Note: the PDK is modified. The flow below ran on ASAP7 with modified .lib files, in which the cells' delays, pin capacitances and power were randomly rescaled. The results are therefore not those of the original ASAP7. The other PDK files (.lef, .gds, wire RC) are unchanged.

### src/rtl/cpu_pkg.sv
// Shared constants and the sequencer state type for the fetch PC logic.
package cpu_pkg;

    localparam int unsigned    PC_W_DEF     = 32;
    localparam logic [31:0]    RESET_PC_DEF = 32'h0000_0000;
    localparam int unsigned    PC_STEP      = 4;

    typedef enum logic [1:0] {
        BOOT = 2'd0,
        RUN  = 2'd1,
        PEND = 2'd2
    } seq_state_e;

endpackage

### src/rtl/next_pc_mux.sv
// Combinational next-PC / pending-target selection for pc_redirect_sequencer.
// PC_ALIGN_CHECK_EN: masks target bits [1:0] and flags misaligned redirects.
module next_pc_mux
    import cpu_pkg::*;
#(
    parameter int unsigned PC_W = PC_W_DEF
) (
    input  seq_state_e      state_i,
    input  logic            stall_i,
    input  logic            br_taken_i,
    input  logic [PC_W-1:0] bta_i,
    input  logic            jmp_i,
    input  logic [PC_W-1:0] jta_i,
    input  logic [PC_W-1:0] pc_i,
    input  logic [PC_W-1:0] pc_plus_4_i,
    input  logic [PC_W-1:0] pend_i,
    output logic [PC_W-1:0] next_pc_o,
    output logic [PC_W-1:0] next_pend_o,
`ifdef PC_ALIGN_CHECK_EN
    output logic            misalign_o,
`endif
    output logic            accept_o
);

    logic [PC_W-1:0] target;

    // The branch sits in EX and is older than the jump in ID, so it wins.
    always_comb begin
        target = br_taken_i ? bta_i : jta_i;
`ifdef PC_ALIGN_CHECK_EN
        misalign_o  = 1'b0;
        if (state_i == RUN && (br_taken_i || jmp_i) && target[1:0] != 2'b00) begin
            misalign_o = 1'b1;
        end
        target[1:0] = 2'b00;
`endif
    end

    always_comb begin
        next_pc_o   = pc_i;
        next_pend_o = pend_i;
        accept_o    = 1'b0;
        unique case (state_i)
            RUN: begin
                if (br_taken_i || jmp_i) begin
                    accept_o = 1'b1;
                    if (stall_i) begin
                        next_pend_o = target;
                    end else begin
                        next_pc_o = target;
                    end
                end else if (!stall_i) begin
                    next_pc_o = pc_plus_4_i;
                end
            end
            PEND: begin
                if (!stall_i) begin
                    next_pc_o = pend_i;
                end
            end
            default: ;
        endcase
    end

endmodule

### src/rtl/pc_redirect_sequencer.sv
// Fetch PC owner: sequential/branch/jump selection, stalled-redirect buffering, IF/ID flush.
// PC_ALIGN_CHECK_EN adds misalign_o and forces redirect targets word-aligned.
module pc_redirect_sequencer
    import cpu_pkg::*;
#(
    parameter int unsigned     PC_W     = PC_W_DEF,
    parameter logic [PC_W-1:0] RESET_PC = PC_W'(RESET_PC_DEF)
) (
    input  logic            clk,
    input  logic            rst_n,
    input  logic            stall_i,
    input  logic            br_taken_i,
    input  logic [PC_W-1:0] bta_i,
    input  logic            jmp_i,
    input  logic [PC_W-1:0] jta_i,
    output logic [PC_W-1:0] pc_o,
    output logic [PC_W-1:0] pc_plus_4_o,
    output logic            fetch_valid_o,
    output logic            flush_o,
`ifdef PC_ALIGN_CHECK_EN
    output logic            misalign_o,
`endif
    output logic            redirect_pending_o
);

    seq_state_e      state_q, state_d;
    logic [PC_W-1:0] pc_q, pc_d;
    logic [PC_W-1:0] pend_q, pend_d;
    logic            flush_q;
    logic            accept;
`ifdef PC_ALIGN_CHECK_EN
    logic            mis_d, mis_q;
`endif

    assign pc_plus_4_o = pc_q + PC_W'(PC_STEP);

    next_pc_mux #(.PC_W(PC_W)) u_mux (
        .state_i     (state_q),
        .stall_i     (stall_i),
        .br_taken_i  (br_taken_i),
        .bta_i       (bta_i),
        .jmp_i       (jmp_i),
        .jta_i       (jta_i),
        .pc_i        (pc_q),
        .pc_plus_4_i (pc_plus_4_o),
        .pend_i      (pend_q),
        .next_pc_o   (pc_d),
        .next_pend_o (pend_d),
`ifdef PC_ALIGN_CHECK_EN
        .misalign_o  (mis_d),
`endif
        .accept_o    (accept)
    );

    always_comb begin
        state_d            = state_q;
        fetch_valid_o      = 1'b0;
        redirect_pending_o = 1'b0;
        unique case (state_q)
            BOOT: state_d = RUN;
            RUN: begin
                fetch_valid_o = 1'b1;
                if (accept && stall_i) begin
                    state_d = PEND;
                end
            end
            PEND: begin
                redirect_pending_o = 1'b1;
                if (!stall_i) begin
                    state_d = RUN;
                end
            end
            default: state_d = BOOT;
        endcase
    end

    always_ff @(posedge clk or negedge rst_n) begin
        if (!rst_n) begin
            state_q <= BOOT;
            pc_q    <= RESET_PC;
            pend_q  <= '0;
            flush_q <= 1'b0;
        end else begin
            state_q <= state_d;
            pc_q    <= pc_d;
            pend_q  <= pend_d;
            flush_q <= accept;
        end
    end

`ifdef PC_ALIGN_CHECK_EN
    always_ff @(posedge clk or negedge rst_n) begin
        if (!rst_n) begin
            mis_q <= 1'b0;
        end else begin
            mis_q <= mis_d;
        end
    end
    assign misalign_o = mis_q;
`endif

    assign pc_o    = pc_q;
    assign flush_o = flush_q;

endmodule

### config.mk
export PLATFORM = asap7
export DESIGN_NAME = pc_redirect_sequencer
export DESIGN_NICKNAME = d
export VERILOG_FILES = /design/src/rtl/cpu_pkg.sv /design/src/rtl/next_pc_mux.sv /design/src/rtl/pc_redirect_sequencer.sv
export SDC_FILE = /design/constraint.sdc
export NUM_CORES = 1
export LEC_CHECK = 0
export ABC_AREA = 1
export BC_NLDM_LIB_FILES = /design/modified/asap7sc7p5t_AO_RVT_FF_nldm_211120.lib /design/modified/asap7sc7p5t_INVBUF_RVT_FF_nldm_220122.lib /design/modified/asap7sc7p5t_OA_RVT_FF_nldm_211120.lib /design/modified/asap7sc7p5t_SIMPLE_RVT_FF_nldm_211120.lib /design/modified/asap7sc7p5t_SEQ_RVT_FF_nldm_220123.lib
export BUFFER_PORTS_ARGS = -buffer_cell BUFx2_ASAP7_75t_R
export CAP_MARGIN = 10
export CORE_ASPECT_RATIO = 0.75
export CORE_MARGIN = 1
export CORE_UTILIZATION = 38
export CORNER = BC
export CTS_CLUSTER_SIZE = 8
export DETAILED_ROUTE_END_ITERATION = 12
export GPL_TIMING_DRIVEN = 0
export PLACE_DENSITY = 0.74
export SYNTH_ARGS = -nofsm -noshare
export SYNTH_HDL_FRONTEND = slang
export SYNTH_SLANG_ARGS = --single-unit
### constraint.sdc
# times in ps, capacitances in fF
create_clock -name clk -period 120 [get_ports clk]
set_input_delay 12 -clock clk [delete_from_list [all_inputs] [get_ports clk]]
set_output_delay 12 -clock clk [all_outputs]
set_load 3 [all_outputs]
### asap7_excerpts/config.mk
# From asap7/config.mk (excerpt)
# The design's config.mk overrides what is set with ?=.
export DONT_USE_CELLS          = *x1p*_ASAP7* *xp*_ASAP7*
export DONT_USE_CELLS          += SDF* ICG*
export IO_PLACER_H             ?= M4
export IO_PLACER_V             ?= M5
export MIN_ROUTING_LAYER       ?= M2
export MIN_CLK_ROUTING_LAYER   ?= M4
export MAX_ROUTING_LAYER       ?= M7
### asap7_excerpts/tech.lef
# From asap7/lef/asap7_tech_1x_201209.lef (excerpt)
LAYER M2
  TYPE ROUTING ;
  DIRECTION HORIZONTAL ;
  WIDTH 0.018 ;
  PITCH 0.045 0.036 ;
END M2
LAYER M3
  TYPE ROUTING ;
  DIRECTION VERTICAL ;
  PITCH 0.036 ;
  WIDTH 0.018 ;
END M3
LAYER M4
  TYPE ROUTING ;
  DIRECTION HORIZONTAL ;
  PITCH 0.048 ;
  WIDTH 0.024 ;
END M4
LAYER M5
  TYPE ROUTING ;
  DIRECTION VERTICAL ;
  PITCH 0.048 ;
  WIDTH 0.024 ;
END M5
LAYER M6
  TYPE ROUTING ;
  DIRECTION HORIZONTAL ;
  PITCH 0.064 ;
  WIDTH 0.032 ;
END M6
LAYER M7
  TYPE ROUTING ;
  DIRECTION VERTICAL ;
  PITCH 0.064 ;
  WIDTH 0.032 ;
  TYPE ROUTING ;
  DIRECTION VERTICAL ;
END M7
# From asap7/lef/asap7sc7p5t_28_R_1x_220121a.lef (excerpt)
SITE asap7sc7p5t
  CLASS CORE ;
  SIZE 0.054 BY 0.270 ;
END asap7sc7p5t
### asap7_excerpts/setRC.tcl
# From asap7/setRC.tcl (excerpt)
# Resistance in kohm and capacitance in fF, per um of wire. Final timing uses extracted values instead.
set_layer_rc -layer M2 -resistance 4.62311E-02 -capacitance 1.84542E-01
set_layer_rc -layer M3 -resistance 3.63251E-02 -capacitance 1.53955E-01
set_layer_rc -layer M4 -resistance 2.03083E-02 -capacitance 1.89434E-01
set_layer_rc -layer M5 -resistance 1.93005E-02 -capacitance 1.71593E-01
set_layer_rc -layer M6 -resistance 1.18619E-02 -capacitance 1.76146E-01
set_layer_rc -layer M7 -resistance 1.25311E-02 -capacitance 1.47030E-01
set_wire_rc -signal -resistance 3.23151E-02 -capacitance 1.73323E-01
set_wire_rc -clock -resistance 5.13971E-02 -capacitance 1.44549E-01
### asap7_excerpts/modified/cells.lib
/* Modified .lib (not the original ASAP7 values) */
/* Excerpt of the modified library that the flow read. It holds, for a selection of cell families,
   the type with the most total area after synthesis of run 1. It also covers part of the worst
   setup path after layout of run 1. Some of that path's arcs have their delay table, with only the
   index points near the path's slews and loads. The other tables are samples, cut to their first
   index points. Units and nominal conditions, the same in each file, are given once. Everything
   else is left out. */
/* /design/modified/asap7sc7p5t_AO_RVT_FF_nldm_211120.lib (modified) */
library (asap7sc7p5t_AO_RVT_FF_nldm_211120) {
  delay_model : table_lookup;
  capacitive_load_unit (1,ff);
  leakage_power_unit : "1pW";
  time_unit : "1ps";
  voltage_unit : "1V";
  nom_voltage : 0.77;
  lu_table_template (delay_template_7x7_x1) {
    variable_1 : input_net_transition;
    variable_2 : total_output_net_capacitance;
  }
  cell (AOI21x1_ASAP7_75t_R) {
    area : 0.11664;
    leakage_power () {
      value : 192.286;
    }
    pin (Y) {
      direction : output;
      function : "(!A1 * !B) + (!A2 * !B)";
      timing () {
        related_pin : "A1";
        timing_sense : negative_unate;
        timing_type : combinational;
        cell_rise (delay_template_7x7_x1) {
          index_1 ("5, 10");
          index_2 ("0.36, 0.72");
          values ( \
            "3.64057, 4.27267", \
            "4.21409, 4.9168" \
          );
        }
      }
    }
    pin (A1) {
      direction : input;
      capacitance : 1.67372;
    }
    pin (A2) {
      direction : input;
      capacitance : 1.47119;
    }
    pin (B) {
      direction : input;
      capacitance : 1.67619;
    }
  }
}
/* /design/modified/asap7sc7p5t_INVBUF_RVT_FF_nldm_220122.lib (modified) */
library (asap7sc7p5t_INVBUF_RVT_FF_nldm_211120) {
  lu_table_template (delay_template_7x7_x1) {
    variable_1 : input_net_transition;
    variable_2 : total_output_net_capacitance;
  }
  cell (BUFx12f_ASAP7_75t_R) {
    area : 0.26244;
    pin (Y) {
      direction : output;
      function : "A";
      timing () {
        related_pin : "A";
        timing_sense : positive_unate;
        timing_type : combinational;
        cell_rise (delay_template_7x7_x1) {
          index_1 ("10, 20");
          index_2 ("5.76, 11.52, 23.04");
          values ( \
            "9.70177, 11.0561, 13.401", \
            "11.5182, 12.8882, 15.2429" \
          );
        }
      }
    }
    pin (A) {
      direction : input;
      capacitance : 2.73184;
    }
  }
  cell (BUFx2_ASAP7_75t_R) {
    area : 0.0729;
    leakage_power () {
      value : 106.114;
    }
    pin (Y) {
      direction : output;
      function : "A";
    }
    pin (A) {
      direction : input;
      capacitance : 0.605894;
    }
  }
  cell (BUFx6f_ASAP7_75t_R) {
    area : 0.1458;
    pin (Y) {
      direction : output;
      function : "A";
      timing () {
        related_pin : "A";
        timing_sense : positive_unate;
        timing_type : combinational;
        cell_rise (delay_template_7x7_x1) {
          index_1 ("5, 10, 20");
          index_2 ("2.88, 5.76, 11.52");
          values ( \
            "8.16111, 9.40116, 11.5455", \
            "9.3113, 10.5451, 12.6708", \
            "11.162, 12.4101, 14.545" \
          );
        }
      }
    }
    pin (A) {
      direction : input;
      capacitance : 1.39982;
    }
  }
  cell (INVx1_ASAP7_75t_R) {
    area : 0.04374;
    leakage_power () {
      value : 81.2143;
    }
    pin (Y) {
      direction : output;
      function : "!A";
    }
    pin (A) {
      direction : input;
      capacitance : 0.957202;
    }
  }
  cell (INVx3_ASAP7_75t_R) {
    area : 0.0729;
    pin (Y) {
      direction : output;
      function : "!A";
      timing () {
        related_pin : "A";
        timing_sense : negative_unate;
        timing_type : combinational;
        cell_rise (delay_template_7x7_x1) {
          index_1 ("20, 40, 80");
          index_2 ("1.44, 2.88");
          values ( \
            "5.63375, 7.38716", \
            "7.46628, 9.87558", \
            "10.0826, 13.2604" \
          );
        }
      }
    }
    pin (A) {
      direction : input;
      capacitance : 2.74323;
    }
  }
}
/* /design/modified/asap7sc7p5t_OA_RVT_FF_nldm_211120.lib (modified) */
library (asap7sc7p5t_OA_RVT_FF_nldm_211120) {
  lu_table_template (delay_template_7x7_x1) {
    variable_1 : input_net_transition;
    variable_2 : total_output_net_capacitance;
  }
  power_lut_template (power_template_7x7_x1) {
    variable_1 : input_transition_time;
    variable_2 : total_output_net_capacitance;
  }
  cell (OAI21x1_ASAP7_75t_R) {
    area : 0.11664;
    leakage_power () {
      value : 243.588;
    }
    pin (Y) {
      direction : output;
      function : "(!A1 * !A2) + (!B)";
      timing () {
        related_pin : "A1";
        timing_sense : negative_unate;
        timing_type : combinational;
        cell_rise (delay_template_7x7_x1) {
          index_1 ("5, 10");
          index_2 ("0.72, 1.44, 2.88");
          values ( \
            "4.11701, 5.15162, 7.15338", \
            "4.92994, 5.94832, 7.9562" \
          );
        }
      }
      internal_power () {
        related_pin : "B";
        when : "(!A1 * A2)";
        rise_power (power_template_7x7_x1) {
          index_1 ("5, 10, 20");
          index_2 ("0.72, 1.44");
          values ( \
            "0.502131, 0.51184", \
            "0.490498, 0.496357", \
            "0.490637, 0.495084" \
          );
        }
      }
    }
    pin (A1) {
      direction : input;
      capacitance : 1.47466;
    }
    pin (A2) {
      direction : input;
      capacitance : 1.28391;
    }
    pin (B) {
      direction : input;
      capacitance : 1.64088;
    }
  }
}
/* /design/modified/asap7sc7p5t_SIMPLE_RVT_FF_nldm_211120.lib (modified) */
library (asap7sc7p5t_SIMPLE_RVT_FF_nldm_250407) {
  lu_table_template (delay_template_7x7) {
    variable_1 : input_net_transition;
    variable_2 : total_output_net_capacitance;
  }
  power_lut_template (power_template_7x7) {
    variable_1 : input_transition_time;
    variable_2 : total_output_net_capacitance;
  }
  cell (AND2x2_ASAP7_75t_R) {
    area : 0.08748;
    cell_leakage_power : 109.667;
    leakage_power () {
      value : 109.667;
    }
    pin (Y) {
      direction : output;
      function : "(A * B)";
      internal_power () {
        related_pin : "B";
        rise_power (power_template_7x7) {
          index_1 ("5, 10, 20");
          index_2 ("1.44, 2.88, 5.76");
          values ( \
            "0.762266, 0.787721, 0.812221", \
            "0.750739, 0.772989, 0.799969", \
            "0.736234, 0.749996, 0.778895" \
          );
        }
      }
    }
    pin (A) {
      direction : input;
      capacitance : 0.701253;
    }
    pin (B) {
      direction : input;
      capacitance : 0.715494;
    }
  }
  cell (AND2x6_ASAP7_75t_R) {
    area : 0.17496;
    pin (Y) {
      direction : output;
      function : "(A * B)";
      timing () {
        related_pin : "A";
        timing_sense : positive_unate;
        timing_type : combinational;
        cell_rise (delay_template_7x7) {
          index_1 ("5, 10");
          index_2 ("5.76, 11.52");
          values ( \
            "10.3132, 12.2239", \
            "10.8804, 12.7936" \
          );
        }
      }
    }
    pin (A) {
      direction : input;
      capacitance : 1.39876;
    }
    pin (B) {
      direction : input;
      capacitance : 1.34774;
    }
  }
  cell (AND3x4_ASAP7_75t_R) {
    area : 0.20412;
    pin (Y) {
      direction : output;
      function : "(A * B * C)";
      timing () {
        related_pin : "A";
        timing_sense : positive_unate;
        timing_type : combinational;
        cell_rise (delay_template_7x7) {
          index_1 ("5, 10");
          index_2 ("2.88, 5.76");
          values ( \
            "10.7767, 12.4596", \
            "11.5574, 13.2395" \
          );
        }
      }
    }
    pin (A) {
      direction : input;
      capacitance : 1.34572;
    }
    pin (B) {
      direction : input;
      capacitance : 1.29048;
    }
    pin (C) {
      direction : input;
      capacitance : 1.33448;
    }
  }
  cell (NAND2x1_ASAP7_75t_R) {
    area : 0.08748;
    cell_leakage_power : 146.046;
    leakage_power () {
      value : 146.046;
    }
    pin (Y) {
      direction : output;
      function : "(!A) + (!B)";
      timing () {
        related_pin : "A";
        timing_sense : negative_unate;
        timing_type : combinational;
        cell_rise (delay_template_7x7) {
          index_1 ("5, 10");
          index_2 ("0.72, 1.44");
          values ( \
            "5.50601, 6.92761", \
            "6.66973, 8.09982" \
          );
        }
      }
    }
    pin (A) {
      direction : input;
      capacitance : 1.30557;
    }
    pin (B) {
      direction : input;
      capacitance : 1.30747;
    }
  }
  cell (NOR2x1_ASAP7_75t_R) {
    area : 0.08748;
    cell_leakage_power : 83.4887;
    leakage_power () {
      value : 83.4887;
    }
    pin (Y) {
      direction : output;
      function : "(!A * !B)";
      timing () {
        related_pin : "A";
        timing_sense : negative_unate;
        timing_type : combinational;
        cell_rise (delay_template_7x7) {
          index_1 ("5, 10, 20");
          index_2 ("0.72, 1.44");
          values ( \
            "4.94239, 6.31843", \
            "5.83015, 7.25011", \
            "6.97387, 8.66686" \
          );
        }
      }
    }
    pin (A) {
      direction : input;
      capacitance : 1.47074;
    }
    pin (B) {
      direction : input;
      capacitance : 1.49066;
    }
  }
  cell (OR2x2_ASAP7_75t_R) {
    area : 0.08748;
    cell_leakage_power : 186.898;
    leakage_power () {
      value : 186.898;
    }
    pin (Y) {
      direction : output;
      function : "(A) + (B)";
      timing () {
        related_pin : "B";
        timing_sense : positive_unate;
        timing_type : combinational;
        cell_rise (delay_template_7x7) {
          index_1 ("5, 10, 20");
          index_2 ("1.44, 2.88");
          values ( \
            "7.43776, 8.73032", \
            "8.27365, 9.56373", \
            "9.80062, 11.0892" \
          );
        }
      }
    }
    pin (A) {
      direction : input;
      capacitance : 0.671719;
    }
    pin (B) {
      direction : input;
      capacitance : 0.669289;
    }
  }
  cell (TIEHIx1_ASAP7_75t_R) {
    area : 0.04374;
    cell_leakage_power : 2.15347;
    leakage_power () {
      value : 2.15347;
    }
    pin (H) {
      direction : output;
      function : "1";
    }
  }
  cell (XOR2x2_ASAP7_75t_R) {
    area : 0.16038;
    cell_leakage_power : 315.44;
    leakage_power () {
      value : 315.44;
    }
    pin (Y) {
      direction : output;
      function : "(A * !B) + (!A * B)";
      timing () {
        related_pin : "A";
        timing_sense : non_unate;
        timing_type : combinational;
        cell_rise (delay_template_7x7) {
          index_1 ("5, 10");
          index_2 ("1.44, 2.88");
          values ( \
            "21.5932, 24.0099", \
            "22.9649, 25.3854" \
          );
        }
      }
    }
    pin (A) {
      direction : input;
      capacitance : 1.09541;
    }
    pin (B) {
      direction : input;
      capacitance : 1.18991;
    }
  }
}
/* /design/modified/asap7sc7p5t_SEQ_RVT_FF_nldm_220123.lib (modified) */
library (asap7sc7p5t_SEQ_RVT_FF_nldm_220123) {
  lu_table_template (delay_template_7x7) {
    variable_1 : input_net_transition;
    variable_2 : total_output_net_capacitance;
  }
  power_lut_template (passive_power_template_7x1) {
    variable_1 : input_transition_time;
  }
  cell (DFFASRHQNx1_ASAP7_75t_R) {
    area : 0.37908;
    leakage_power () {
      value : 360.368;
    }
    pin (QN) {
      direction : output;
      function : "IQN";
      timing () {
        related_pin : "CLK";
        timing_sense : non_unate;
        timing_type : rising_edge;
        cell_fall (delay_template_7x7) {
          index_1 ("10, 20, 40");
          index_2 ("2.88, 5.76, 11.52");
          values ( \
            "36.7038, 44.0229, 55.8297", \
            "38.8353, 46.1548, 57.9595", \
            "41.9799, 49.3053, 61.1172" \
          );
        }
      }
    }
    pin (CLK) {
      direction : input;
      capacitance : 0.4629;
      internal_power () {
        when : "(!D * !RESETN * !SETN * !QN)";
        rise_power (passive_power_template_7x1) {
          index_1 ("5, 10");
          values ( \
            "0.27429, 0.270321" \
          );
        }
      }
    }
    pin (D) {
      direction : input;
      capacitance : 0.573555;
    }
    pin (RESETN) {
      direction : input;
      capacitance : 0.738676;
    }
    pin (SETN) {
      direction : input;
      capacitance : 1.0713;
    }
    ff (IQN,IQNN) {
      clear : "!SETN";
      clocked_on : "CLK";
      next_state : "!D";
      preset : "!RESETN";
    }
  }
}
(results with the modified .lib)
The excerpt's cells in the synthesized netlist of run 1
- cells by type (cell type ; number ; area (um^2)):
    DFFASRHQNx1 ; 67 ; 25.398
    AND2x2 ; 75 ; 6.561
    OAI21x1 ; 56 ; 6.532
    AOI21x1 ; 48 ; 5.599
    NOR2x1 ; 36 ; 3.149
    NAND2x1 ; 33 ; 2.887
    INVx1 ; 43 ; 1.881
    BUFx2 ; 25 ; 1.822
    OR2x2 ; 12 ; 1.050
    XOR2x2 ; 6 ; 0.962
    BUFx6f ; 3 ; 0.437
    INVx3 ; 4 ; 0.292
    AND3x4 ; 1 ; 0.204
    TIEHIx1 ; 1 ; 0.044
    types not in the excerpt (19) ; 152 ; 15.382
    total ; 562 ; 72.200

Cell delays on the worst setup path of the routed design of run 1
Loads are pin plus wire capacitance. Wire resistance can move a delay away from a plain table lookup.
- kind: reg2out
- clock arrival at the launching flip-flop: 33.2 ps
- arcs (cell type ; arc ; transitions ; wire delay to the input (ps) ; input transition (ps) ; load (fF) ; arc delay (ps)):
    DFFASRHQNx1 ; CLK to QN ; rise to fall ; 0.0 ; 11.1 ; 4.01 ; 39.6
    INVx3 ; A to Y ; fall to rise ; 0.5 ; 25.9 ; 2.50 ; 7.5
    AND3x4 ; B to Y ; rise to rise ; 0.2 ; 9.2 ; 5.53 ; 13.4
    AND2x4 ; B to Y ; rise to rise ; 0.7 ; 8.9 ; 4.55 ; 9.2
    AND2x6 ; A to Y ; rise to rise ; 0.6 ; 6.8 ; 10.91 ; 11.5
    BUFx12f ; A to Y ; rise to rise ; 0.7 ; 10.4 ; 11.50 ; 10.8
    AND3x4 ; A to Y ; rise to rise ; 0.7 ; 8.1 ; 1.67 ; 10.5
    OR2x2 ; B to Y ; rise to rise ; 0.1 ; 4.8 ; 1.68 ; 7.5
    BUFx6f ; A to Y ; rise to rise ; 0.2 ; 4.9 ; 3.15 ; 8.1
- arrival: 155.7 ps
- required time: 108.0 ps
- setup slack: -47.7 ps

(results with the modified .lib)
==> results of run 1 <==
==> Yosys cell counts <==
master                    n
OA22x2_ASAP7_75t_R        3
BUFx4f_ASAP7_75t_R        2
AO22x1_ASAP7_75t_R        1
BUFx2_ASAP7_75t_R        25
AOI22x1_ASAP7_75t_R       6
AOI21x1_ASAP7_75t_R      48
XOR2x1_ASAP7_75t_R        1
OR3x1_ASAP7_75t_R         1
BUFx3_ASAP7_75t_R         6
INVx2_ASAP7_75t_R         1
OAI21x1_ASAP7_75t_R      56
OAI22x1_ASAP7_75t_R       4
BUFx6f_ASAP7_75t_R        3
AO221x1_ASAP7_75t_R       9
OA211x2_ASAP7_75t_R       3
NOR2x1_ASAP7_75t_R       36
NOR2x2_ASAP7_75t_R        2
XOR2x2_ASAP7_75t_R        6
AND4x1_ASAP7_75t_R        1
AND3x1_ASAP7_75t_R       24
DFFASRHQNx1_ASAP7_75t_R  67
INVx1_ASAP7_75t_R        43
AND2x2_ASAP7_75t_R       75
NAND2x1_ASAP7_75t_R      33
AO21x1_ASAP7_75t_R       61
INVx4_ASAP7_75t_R         1
OR2x2_ASAP7_75t_R        12
AND3x4_ASAP7_75t_R        1
TIEHIx1_ASAP7_75t_R       1
AND2x4_ASAP7_75t_R        1
INVx3_ASAP7_75t_R         4
AND3x2_ASAP7_75t_R        1
OA21x2_ASAP7_75t_R       24
==> layer usage <==
| metal | wire length (µm) | GRT usage, % |
|---|---|---|
| M4 | 338 | 3.62 |
| M6 | 0 | 0 |
| M5 | 78 | 2.44 |
| M3 | 1040 | 20.0 |
| M7 | 0 | 0 |
| M2 | 800 | 26.5 |
==> repair_timing <==
action                                  4_1_cts  5_1_grt
endpoints found under the setup margin       90      105
gates resized for setup                     128       72
cloned                                        0        4
endpoints found under the hold margin        49        4
setup buffers                                74       34
pin swaps                                    33       30
hold buffers                                103        4
==> layout make-up <==
cell class	instances	area, µm²	share of cell area [%]
Clock inverter	4	0.175	0.154
Timing Repair Buffer	349	30.4	26.7
Inverter	49	2.73	2.39
Clock buffer	12	1.21	1.06
Tap cell	86	2.51	2.20
Tie cell	67	2.93	2.57
Sequential cell	67	25.4	22.3
Buffer	34	4.30	3.78
Multi-Input combinational cell	409	44.2	38.8
==> where the power goes <==
| group | switching (mW) | internal [mW] | total, mW | leakage, nW |
|---|---|---|---|---|
| clock | 0.286 | 0.342 | 0.627 | 1.26 |
| sequential | 0.357 | 1.16 | 1.52 | 14.6 |
| combinational | 2.79 | 3.62 | 6.41 | 94.3 |
| total | 3.43 | 5.12 | 8.56 | 110 |
==> worst register-to-register path, stage delays in order (launching register included) <==
cell	delay, ps
DFFASRHQNx1_ASAP7_75t_R	40
INVx3_ASAP7_75t_R	8
AND3x4_ASAP7_75t_R	14
BUFx3_ASAP7_75t_R	10
AND3x4_ASAP7_75t_R	14
XOR2x1_ASAP7_75t_R	19
BUFx3_ASAP7_75t_R	10
BUFx3_ASAP7_75t_R	9
NAND2x1_ASAP7_75t_R	6
AOI22x1_ASAP7_75t_R	7
==> through the flow <==
step | setup slack, ps | TNS (ps) | hold slack (ps) | util (%) | cells
floorplan | -26.6 | -624 | -0.846 | - | 628
global placement | -31.8 | -854 | 23.0 | 48.1 | 848
detailed placement | -31.9 | -887 | 23.3 | 48.1 | 848
CTS | -45.8 | -1395 | 0.0533 | 58.8 | 1041
global route | -51.9 | -1774 | 0.0349 | 61.8 | 1077
finish | -47.7 | -1570 | 1.01 | 61.8 | 1077
==> registers in the layout (all words and copies together) (netlist names) <==
name,cells
pend_q,32
pc_o,32
state_q,2
flush_o,1
==> path summary, 6_finish.rpt <==
| check | end | slack [ps] | cells after the start |
|---|---|---|---|
| worst max-delay path | pc_plus_4_o[25] | -48 | 8 |
| worst min-delay path | pend_q[26] | 1 | 5 |
| worst max register to register | pc_o[11] | -26 | 9 |
| worst min register to register | pend_q[30] | 33 | 2 |
| max in group asynchronous | pend_q[23] | 69 | 1 |
| min in group asynchronous | flush_o | 5 | 1 |
==> kinds of logic (layout without fill, tap and decap cells) <==
kind of cell,after synthesis,in the layout,synth area share [%]
flip-flops,67,67,35.2
XOR/XNOR,7,7,1.58
other,1,67,0.0606
AND/OR/NAND/NOR,187,187,23.1
buffers and inverters,85,448,7.39
AO/OA/AOI/OAI,215,215,32.7
==> layout by cell type (no fill, tap or decap), types with 24 or more instances in the layout <==
| master | instances |
|---|---|
| NOR2x1_ASAP7_75t_R | 27 |
| OAI21x1_ASAP7_75t_R | 56 |
| NAND2x1_ASAP7_75t_R | 26 |
| BUFx6f_ASAP7_75t_R | 53 |
| TIEHIx1_ASAP7_75t_R | 67 |
| AO21x1_ASAP7_75t_R | 61 |
| AND2x2_ASAP7_75t_R | 62 |
| BUFx2_ASAP7_75t_R | 221 |
| OA21x2_ASAP7_75t_R | 24 |
| INVx1_ASAP7_75t_R | 27 |
| AOI21x1_ASAP7_75t_R | 48 |
| BUFx3_ASAP7_75t_R | 100 |
| DFFASRHQNx1_ASAP7_75t_R | 67 |
==> flow_metrics.tcl, run 1 <==
set metrics [dict create \
    clock-skew-final_ps 2.60 \
    std_cell_rows 43 \
    fillers 913 \
    tritoncts_clock_tree "built" \
    path_clk_slew_ps 11 \
    violations_in_the_final_reports "negative setup slack" \
    grt_max_degree 68 \
    finalHoldViolCount 0 \
    finalSetupViolCount 64 \
    fin_crit_ps 168 \
    cp_slowest_cell "DFFASRHQNx1_ASAP7_75t_R" \
    detailedRoute.firstIterationViolations 197 \
    startpoint_type "register" \
    routed_via_density 6.62 \
    core_region_area_um2 184 \
    ys_top_cells_by_area "DFFASRHQNx1_ASAP7_75t_R 35%, AND2x2_ASAP7_75t_R 9.1%, OAI21x1_ASAP7_75t_R 9.0%, AOI21x1_ASAP7_75t_R 7.8%, AO21x1_ASAP7_75t_R 7.4%" \
    crit_top_cell "AND3x4_ASAP7_75t_R" \
    drc 0 \
    max_slew.worst_pin.slew_ps 195 \
    timing.final.max_slew_violations 0 \
    fin_area_um2 114 \
    rsz0062_at_grt "yes" \
    critical-path-max-stage-delay_ps 40 \
    worst_ir_drop_vdd_mv 39.8 \
    yosysTopAreaCellShare_pct 35.2 \
    fp.dieH_um 13.9 \
    synth.yosys.seq_area_share_pct 35.2 \
    drt-wirelength-per-cell_um 2.10 \
    synth_cell_types 33 \
    critical_path.endpoint_type "output port" \
    worst_path_arrival_ps 156 \
    critical_path.top_delay_family "simple AND/OR/NAND/NOR gates" \
    hold_path.startpoint "bta_i[26]" \
    critical_path_required_ps 108 \
    initial_core_util_pct 39.2 \
    postSynthRegisterBits 67 \
    final_antenna_net_count 0 \
    floorplan.io_pins 136 \
    grt_remaining_overflow 0 \
    ctsHtreeMaxLevel 3 \
    cp_max_fo 6 \
    via_count_of_the_first_global_routing_pass 6459 \
    track_usage_pct 10.7 \
    synth-warning-count 1 \
    fmax_mhz 5960 \
    detailroute.via_count 7135 \
    critical_path.n_buffers_inverters 3 \
    total_power_mw 8.56 \
    placedInstanceArea_um2 88.7 \
    max_capacitance_violation_total 0 \
    drt_first_pass_iters 4 \
    netlist_instances 562 \
    worst_r2r_startpoint "pc_o[2]" \
    clk_latency_ps 34 \
    post_route_cells_drive_above_1_share_pct 57.9 \
    power_leakage_nw 110 \
    syn2layout_area_growth_pct 57.7 \
    finalWirelength_um 2260 \
    critical_path_class "reg2out" \
    worst_slack_ps -47.7 \
    cts-buffers-inserted 9 \
    run_status "complete, but fails checks" \
    portion_of_the_clock_cycle_consumed_by_the_worst_path_in_the_final_layout_pct 140 \
    crit_start "pc_o[2]" \
    post-dp-hpwl_um 1560 \
    cellPowerDensity_nw_per_um2 75200 \
    clock_tree.root_cell "BUFx4_ASAP7_75t_R" \
    dieWidth_um 17.9 \
    number_of_i_o_port_buffers 134 \
    mappedNetlistArea_um2 72.2 \
    die_area_um2 250 \
    largest_area_contributor_in_the_synthesized_netlist "DFFASRHQNx1_ASAP7_75t_R" \
    finalWeightedCongestion 0.593 \
    clkSinkCount 67 \
    clock_path_buffers 2 \
    design.final.nets 1055 \
    num_antenna_cells 0 \
    global_route_wire_length_before_repair_um 3390 \
    critical_path.cell_chain "INVx3 -> AND3x4 -> AND2x4 -> AND2x6 -> BUFx12f -> AND3x4 -> OR2x2 -> BUFx6f" \
    slew_headroom_pct 39.1 \
    synth.avg_cell_area_um2 0.128 \
    timing.hold.worst.class "in2reg" \
]
(Power assumes the default switching activity.)
==> run 2: changes to the inputs <==
==> constraint.sdc (replaced) <==
# times in ps, capacitances in fF
create_clock -name clk -period 150 [get_ports clk]
set_input_delay 15 -clock clk [delete_from_list [all_inputs] [get_ports clk]]
set_output_delay 15 -clock clk [all_outputs]
set_load 3 [all_outputs]
(results with the modified .lib)
==> run 2 against run 1 <==
Compared with the run above:
- first-iteration DRC count shrank 43%
- clock power shrank 20%
- global-route usage shrank 0.25 points
- non-clock buffer count shrank 55
- critical path type unchanged
- setup slack gained 27 ps
- the flow still finishes with violations (negative setup slack)
- cell count shrank 5.0%
==> flow_metrics.tcl, run 2 (synthesized netlist as in run 1, its figures left out) <==
set metrics [dict create \
    path_clk_slew_ps 12 \
    startpoint_type "register" \
    cts-buffers-inserted 9 \
    total_power_mw 6.04 \
    via_count_of_the_first_global_routing_pass 6231 \
    critical_path.n_buffers_inverters 1 \
    ctsHtreeMaxLevel 3 \
    std_cell_rows 43 \
    cp_max_fo 5 \
    initial_core_util_pct 39.2 \
    finalCoreUtilization_pct 56.9 \
    critical_path.reg2reg.endpoint "pc_o[18]" \
    cellPowerDensity_nw_per_um2 57600 \
    die_area_um2 250 \
    detailroute.via_count 6919 \
    placedInstanceArea_um2 87.4 \
    post_route_cells_drive_above_1_share_pct 53.0 \
    finalWeightedCongestion 0.590 \
    grt_max_degree 68 \
    critical_path_class "reg2out" \
    critical_path_depth 8 \
    layout_commonest_cell "BUFx2_ASAP7_75t_R" \
    critical_path.endpoint_type "output port" \
    drt_first_pass_iters 4 \
    fp.dieH_um 13.9 \
    number_of_i_o_port_buffers 134 \
    clock_tree.root_cell "BUFx4_ASAP7_75t_R" \
    track_usage_pct 10.5 \
    critical_path.top_delay_family "simple AND/OR/NAND/NOR gates" \
    portion_of_the_clock_cycle_consumed_by_the_worst_path_in_the_final_layout_pct 114 \
    global_route_wire_length_before_repair_um 3280 \
    drc 0 \
    critical_path_required_ps 135 \
    finalHoldViolCount 0 \
    routed_via_density 6.76 \
    clock-skew-final_ps 2.01 \
    finalSetupViolCount 28 \
    max_slew.worst_pin.slew_ps 199 \
    grt_remaining_overflow 0 \
    critical-path-max-stage-delay_ps 37 \
    finalWirelength_um 2150 \
    worst_r2r_startpoint "state_q[1]" \
    floorplan.io_pins 136 \
    worst_slack_ps -21.0 \
    crit_top_cell "AND2x4_ASAP7_75t_R" \
    num_antenna_cells 0 \
    core_region_area_um2 184 \
    slew_headroom_pct 37.9 \
    syn2layout_area_growth_pct 45.3 \
    timing.final.max_slew_violations 0 \
    post-dp-hpwl_um 1530 \
    power_leakage_nw 97.7 \
    clock_path_buffers 2 \
    fin_crit_ps 171 \
    final_antenna_net_count 0 \
    worst_ir_drop_vdd_mv 29.9 \
    max_capacitance_violation_total 0 \
    cp_slowest_cell "DFFASRHQNx1_ASAP7_75t_R" \
    rrSetupSlack_ps 4 \
    worstRegToRegCells 8 \
    run_status "complete, but fails checks" \
    dieWidth_um 17.9 \
    fin_area_um2 105 \
    detailedRoute.firstIterationViolations 112 \
    hold_slack_ps 2.22 \
    tritoncts_clock_tree "built" \
    worst_path_arrival_ps 156 \
    crit_path_end "pc_plus_4_o[21]" \
    fmax_mhz 5850 \
    critical_path.cell_chain "NOR2x1 -> AND2x4 -> AND2x4 -> AND2x6 -> NAND2x2 -> AND2x2 -> OR2x2 -> BUFx6f" \
    crit_start "pc_o[5]" \
    rsz0062_at_grt "yes" \
    clk_latency_ps 34 \
    final_cell_mix "219 x BUFx2_ASAP7_75t_R, 84 x BUFx3_ASAP7_75t_R, 68 x AND2x2_ASAP7_75t_R" \
    design.final.nets 1001 \
    timing.hold.worst.class "in2reg" \
    violations_in_the_final_reports "negative setup slack" \
    drt-wirelength-per-cell_um 2.10 \
    clkSinkCount 67 \
    finalSetupTns_ps -444 \
]
==> run 2: cell types whose count changed in the layout (fill, tap and decap cells not counted), sizes merged <==
cell	before	now
AND2	76	77
BUF	395	338
INV	53	55
==> run 2: routing by layer <==
| layer | vias up | routed length [µm] | part of all wire (%) | GRT usage (%) |
|---|---|---|---|---|
| M1 | 2555 | - | - | - |
| M2 | 3724 | 768 | 36 | 25.4 |
| M3 | 564 | 974 | 45 | 19.0 |
| M4 | 74 | 340 | 16 | 4.81 |
| M5 | 2 | 67 | 3.1 | 2.33 |
| M6 | 0 | 2 | 0.093 | 0 |
| M7 | - | 0 | 0 | 0 |
==> run 2: worst min path at each step <==
stage                         start    endpoint  slack (ps)  cells past startpoint
after global routing       jta_i[6]   pend_q[6]         0.5                      4
after global placement    jta_i[24]  pend_q[24]          26                      3
after detailed placement  jta_i[19]  pend_q[19]          26                      3
after CTS                  jta_i[6]   pend_q[6]           1                      4
final                      jta_i[6]   pend_q[6]           2                      4
after floorplan               rst_n     flush_o           2                      0
==> run 2: where the power goes <==
part / total, mW / switching [mW] / internal (mW) / leakage (nW)
Combinational: 4.33 / 2.04 / 2.29 / 81.7
Clock: 0.502 / 0.246 / 0.256 / 1.36
Sequential: 1.22 / 0.288 / 0.928 / 14.6
Total: 6.04 / 2.57 / 3.47 / 97.7
==> run 2: cell type report <==
type / instances / area, µm²
plain buffers: 36 / 3.11
flip-flops and latches: 67 / 25.4
well taps: 86 / 2.51
inverters: 49 / 2.42
clock buffers: 10 / 1.06
fillers: 943 / 79.4
repair buffers: 292 / 23.8
multi-input cells: 410 / 43.4
tie cells: 67 / 2.93
clock inverters: 6 / 0.306
==> run 2: stage by stage <==
stage	setup WS [ps]	std cells
2_1_floorplan	2.95	628
6_report	-21.0	1023
5_1_grt	-25.1	1023
4_1_cts	-19.2	1009
3_3_place_gp	-8.38	848
3_5_place_dp	-9.01	848
==> run 2: worst reg2reg max path, stage delays in order, from the launching register on <==
cell and delay, ps:
DFFASRHQNx1_ASAP7_75t_R 36, BUFx3_ASAP7_75t_R 14, AND2x2_ASAP7_75t_R 10, OA21x2_ASAP7_75t_R 13, INVx1_ASAP7_75t_R 9, BUFx3_ASAP7_75t_R 15, BUFx3_ASAP7_75t_R 21, NAND2x1_ASAP7_75t_R 14
OAI21x1_ASAP7_75t_R 3
==> run 2: timing repair <==
item / CTS / global route
endpoints found under the hold margin: 36 / 0
hold buffers: 88 / 0
gates cloned: 1 / 0
setup endpoints to repair: 29 / 28
gates resized for setup: 82 / 10
pin swaps: 25 / 13
setup buffers: 56 / 15
==> run 3: changes to the inputs <==
--- a/config.mk
+++ b/config.mk
@@ -11,12 +11,12 @@
 export CAP_MARGIN = 10
 export CORE_ASPECT_RATIO = 0.75
 export CORE_MARGIN = 1
-export CORE_UTILIZATION = 38
+export CORE_UTILIZATION = 40
 export CORNER = BC
 export CTS_CLUSTER_SIZE = 8
 export DETAILED_ROUTE_END_ITERATION = 12
 export GPL_TIMING_DRIVEN = 0
-export PLACE_DENSITY = 0.74
+export PLACE_DENSITY = 0.75
 export SYNTH_ARGS = -nofsm -noshare
 export SYNTH_HDL_FRONTEND = slang
 export SYNTH_SLANG_ARGS = --single-unit
==> constraint.sdc (replaced) <==
# times in ps, capacitances in fF
create_clock -name clk -period 184 [get_ports clk]
set_input_delay 18.4 -clock clk [delete_from_list [all_inputs] [get_ports clk]]
set_output_delay 18.4 -clock clk [all_outputs]
set_load 3 [all_outputs]
(results with the modified .lib)
==> run 3 against run 2 <==
Compared with the run above:
- the flow now finishes without violations
- worst hold slack got worse by 0.66 ps
- sequential share of layout area is 2.6 points higher
- global-route usage up 0.12 points
- clock-buffer cell count rose by 4
- largest cell class unchanged
- combinational power decreased by 33%
- critical endpoint unchanged
- routed wire length fell by 5.3%
- power fell by 26%
- cell count fell by 8.8%
- clock skew grew 0.69 ps
==> flow_metrics.tcl, run 3 (synthesized netlist as in run 1, its figures left out) <==
set metrics [dict create \
    share_seq_of_total_power_pct 22.3 \
    design.final.nets 913 \
    initial_core_util_pct 41.2 \
    wirelength_m2_um 766 \
    swShare_pct 44.0 \
    critical_path_required_ps 166 \
    tritoncts_clock_tree "built" \
    critical-path-max-stage-delay_ps 30 \
    finalSetupViolCount 0 \
    run_status "complete, no violations" \
    clock-skew-final_ps 2.70 \
    rsz0062_at_grt "no" \
    dr_wl_m3_um 901 \
    finalSetupTns_ps 0 \
    cts-buffers-inserted 9 \
    max_slew.worst_pin.slew_ps 199 \
    clock_path_buffers 2 \
    via_count_of_the_first_global_routing_pass 5929 \
    track_usage_pct 10.6 \
    critical_path_class "reg2out" \
    finalHoldViolCount 0 \
    placedInstanceArea_um2 87.3 \
    grt_max_degree 68 \
    crit_top_cell "BUFx3_ASAP7_75t_R" \
    hold_path.startpoint "bta_i[14]" \
    worst_path_arrival_ps 161 \
    finalCoreUtilization_pct 54.1 \
    ctsHtreeMaxLevel 3 \
    die_area_um2 239 \
    worstRegToRegCells 8 \
    worst_r2r_startpoint "state_q[1]" \
    critical_path.cell_chain "BUFx3 -> INVx3 -> AND3x4 -> AND2x4 -> AND2x6 -> NAND2x2 -> AND2x2 -> OR2x2 -> BUFx3" \
    cp_slowest_cell "DFFASRHQNx1_ASAP7_75t_R" \
    clkSinkCount 67 \
    slew_headroom_pct 37.9 \
    routed_via_density 6.90 \
    power_leakage_nw 85.6 \
    critical_path.n_buffers_inverters 3 \
    timing.final.max_slew_violations 0 \
    post-dp-hpwl_um 1570 \
    cellInternalPower_mw 2.52 \
    num_antenna_cells 0 \
    critical_path.endpoint_type "output port" \
    dieWidth_um 17.5 \
    clock_power_share_pct 12.6 \
    clock_tree.root_cell "BUFx4_ASAP7_75t_R" \
    path_clk_slew_ps 13 \
    hold_path_cell_cnt 4 \
    drt_first_pass_iters 4 \
    grt_remaining_overflow 0 \
    hold_slack_ps 1.56 \
    critical_path.top_delay_family "simple AND/OR/NAND/NOR gates" \
    finalWeightedCongestion 0.590 \
    clk_latency_ps 35 \
    combinationalPowerShare_pct 65.1 \
    detailroute.via_count 6441 \
    final_antenna_net_count 0 \
    fmax_mhz 5560 \
    floorplan.io_pins 136 \
    startpoint_type "register" \
    m4_length_um 308 \
    critical_path.reg2reg.endpoint "pc_o[10]" \
    rrSetupSlack_ps 37 \
    global_route_wire_length_before_repair_um 3130 \
    final_cell_mix "218 x BUFx2_ASAP7_75t_R, 74 x AND2x2_ASAP7_75t_R, 67 x DFFASRHQNx1_ASAP7_75t_R, 67 x TIEHIx1_ASAP7_75t_R, 61 x AO21x1_ASAP7_75t_R" \
    fin_crit_ps 180 \
    timing.hold.worst.class "in2reg" \
    drt-wirelength-per-cell_um 2.18 \
    fin_area_um2 94.8 \
    drc 0 \
    worst_ir_drop_vdd_mv 17.3 \
    worstHoldEndpoint "pend_q[14]" \
    portion_of_the_clock_cycle_consumed_by_the_worst_path_in_the_final_layout_pct 97.7 \
    detailedRoute.firstIterationViolations 101 \
    syn2layout_area_growth_pct 31.3 \
    fp.dieH_um 13.6 \
    finalWirelength_um 2040 \
    post_route_cells_drive_above_1_share_pct 46.4 \
    number_of_i_o_port_buffers 134 \
    cellPowerDensity_nw_per_um2 47400 \
    max_capacitance_violation_total 0 \
    std_cell_rows 42 \
    core_region_area_um2 175 \
    cp_max_fo 10 \
    total_switching_power_mw 1.98 \
    layout_commonest_cell "BUFx2_ASAP7_75t_R" \
]
run 3: worst max-delay path by stage:
stage                     cells after the start     from  slack [ps]               to
after global placement                        7  pc_o[2]          24  pc_plus_4_o[28]
after floorplan                               7  pc_o[2]          35  pc_plus_4_o[21]
after detailed placement                      7  pc_o[3]          23  pc_plus_4_o[28]
after global routing                          9  pc_o[2]         0.1  pc_plus_4_o[21]
final                                         9  pc_o[2]           4  pc_plus_4_o[21]
after CTS                                     9  pc_o[2]        0.09  pc_plus_4_o[21]
run 3: layer usage:
| layer | share of wire, % | track usage (%) | vias up |
|---|---|---|---|
| M6 | 0 | 0 | 0 |
| M5 | 2.9 | 2.20 | 2 |
| M2 | 38 | 26.1 | 3414 |
| M4 | 15 | 4.04 | 79 |
| M7 | 0 | 0 | - |
| M1 | - | - | 2378 |
| M3 | 44 | 19.6 | 568 |
run 3: power by group through the flow:
stage	Sequential, mW	Clock, mW	Combinational, mW
after floorplan	1.03	0	2.05
after CTS	0.999	0.566	2.93
final	1.00	0.567	2.92
after detailed placement	1.06	0	2.72
after global routing	1.02	0.583	3.03
after global placement	1.05	0	2.71
run 3: area by class of cell:
cell class | instances | area [µm²]
fill | 1001 | 80.3
inverter | 49 | 2.33
buffer | 36 | 3.02
tie | 67 | 2.93
clock buffer | 14 | 1.85
multi-input combinational | 409 | 41.6
clock inverter | 2 | 0.102
timing repair buffer | 205 | 15.1
sequential | 67 | 25.4
tap | 84 | 2.45
run 3: worst register-to-register path, stage by stage (launching register included):
cell and delay [ps]:
DFFASRHQNx1_ASAP7_75t_R 38, INVx1_ASAP7_75t_R 6, AND2x2_ASAP7_75t_R 16, OA21x2_ASAP7_75t_R 14, INVx1_ASAP7_75t_R 9, BUFx3_ASAP7_75t_R 14, BUFx3_ASAP7_75t_R 22, NAND2x1_ASAP7_75t_R 14
OAI21x1_ASAP7_75t_R 3
run 3: through the flow:
stage / power (mW) / cells / setup WS [ps]
6_report: 4.49 / 933 / 4.18
4_1_cts: 4.49 / 933 / 0.0878
3_3_place_gp: 3.76 / 846 / 23.9
2_1_floorplan: 3.08 / 628 / 35.0
5_1_grt: 4.63 / 933 / 0.134
3_5_place_dp: 3.78 / 846 / 23.3
run 3: what timing repair did:
action                     CTS  global route
hold buffers                58             0
hold endpoints to repair    30             0
setup endpoints to repair   13             5
pin swaps                    1             2
setup buffers               13             0
gates cloned                 0             0
gates resized for setup      1             6
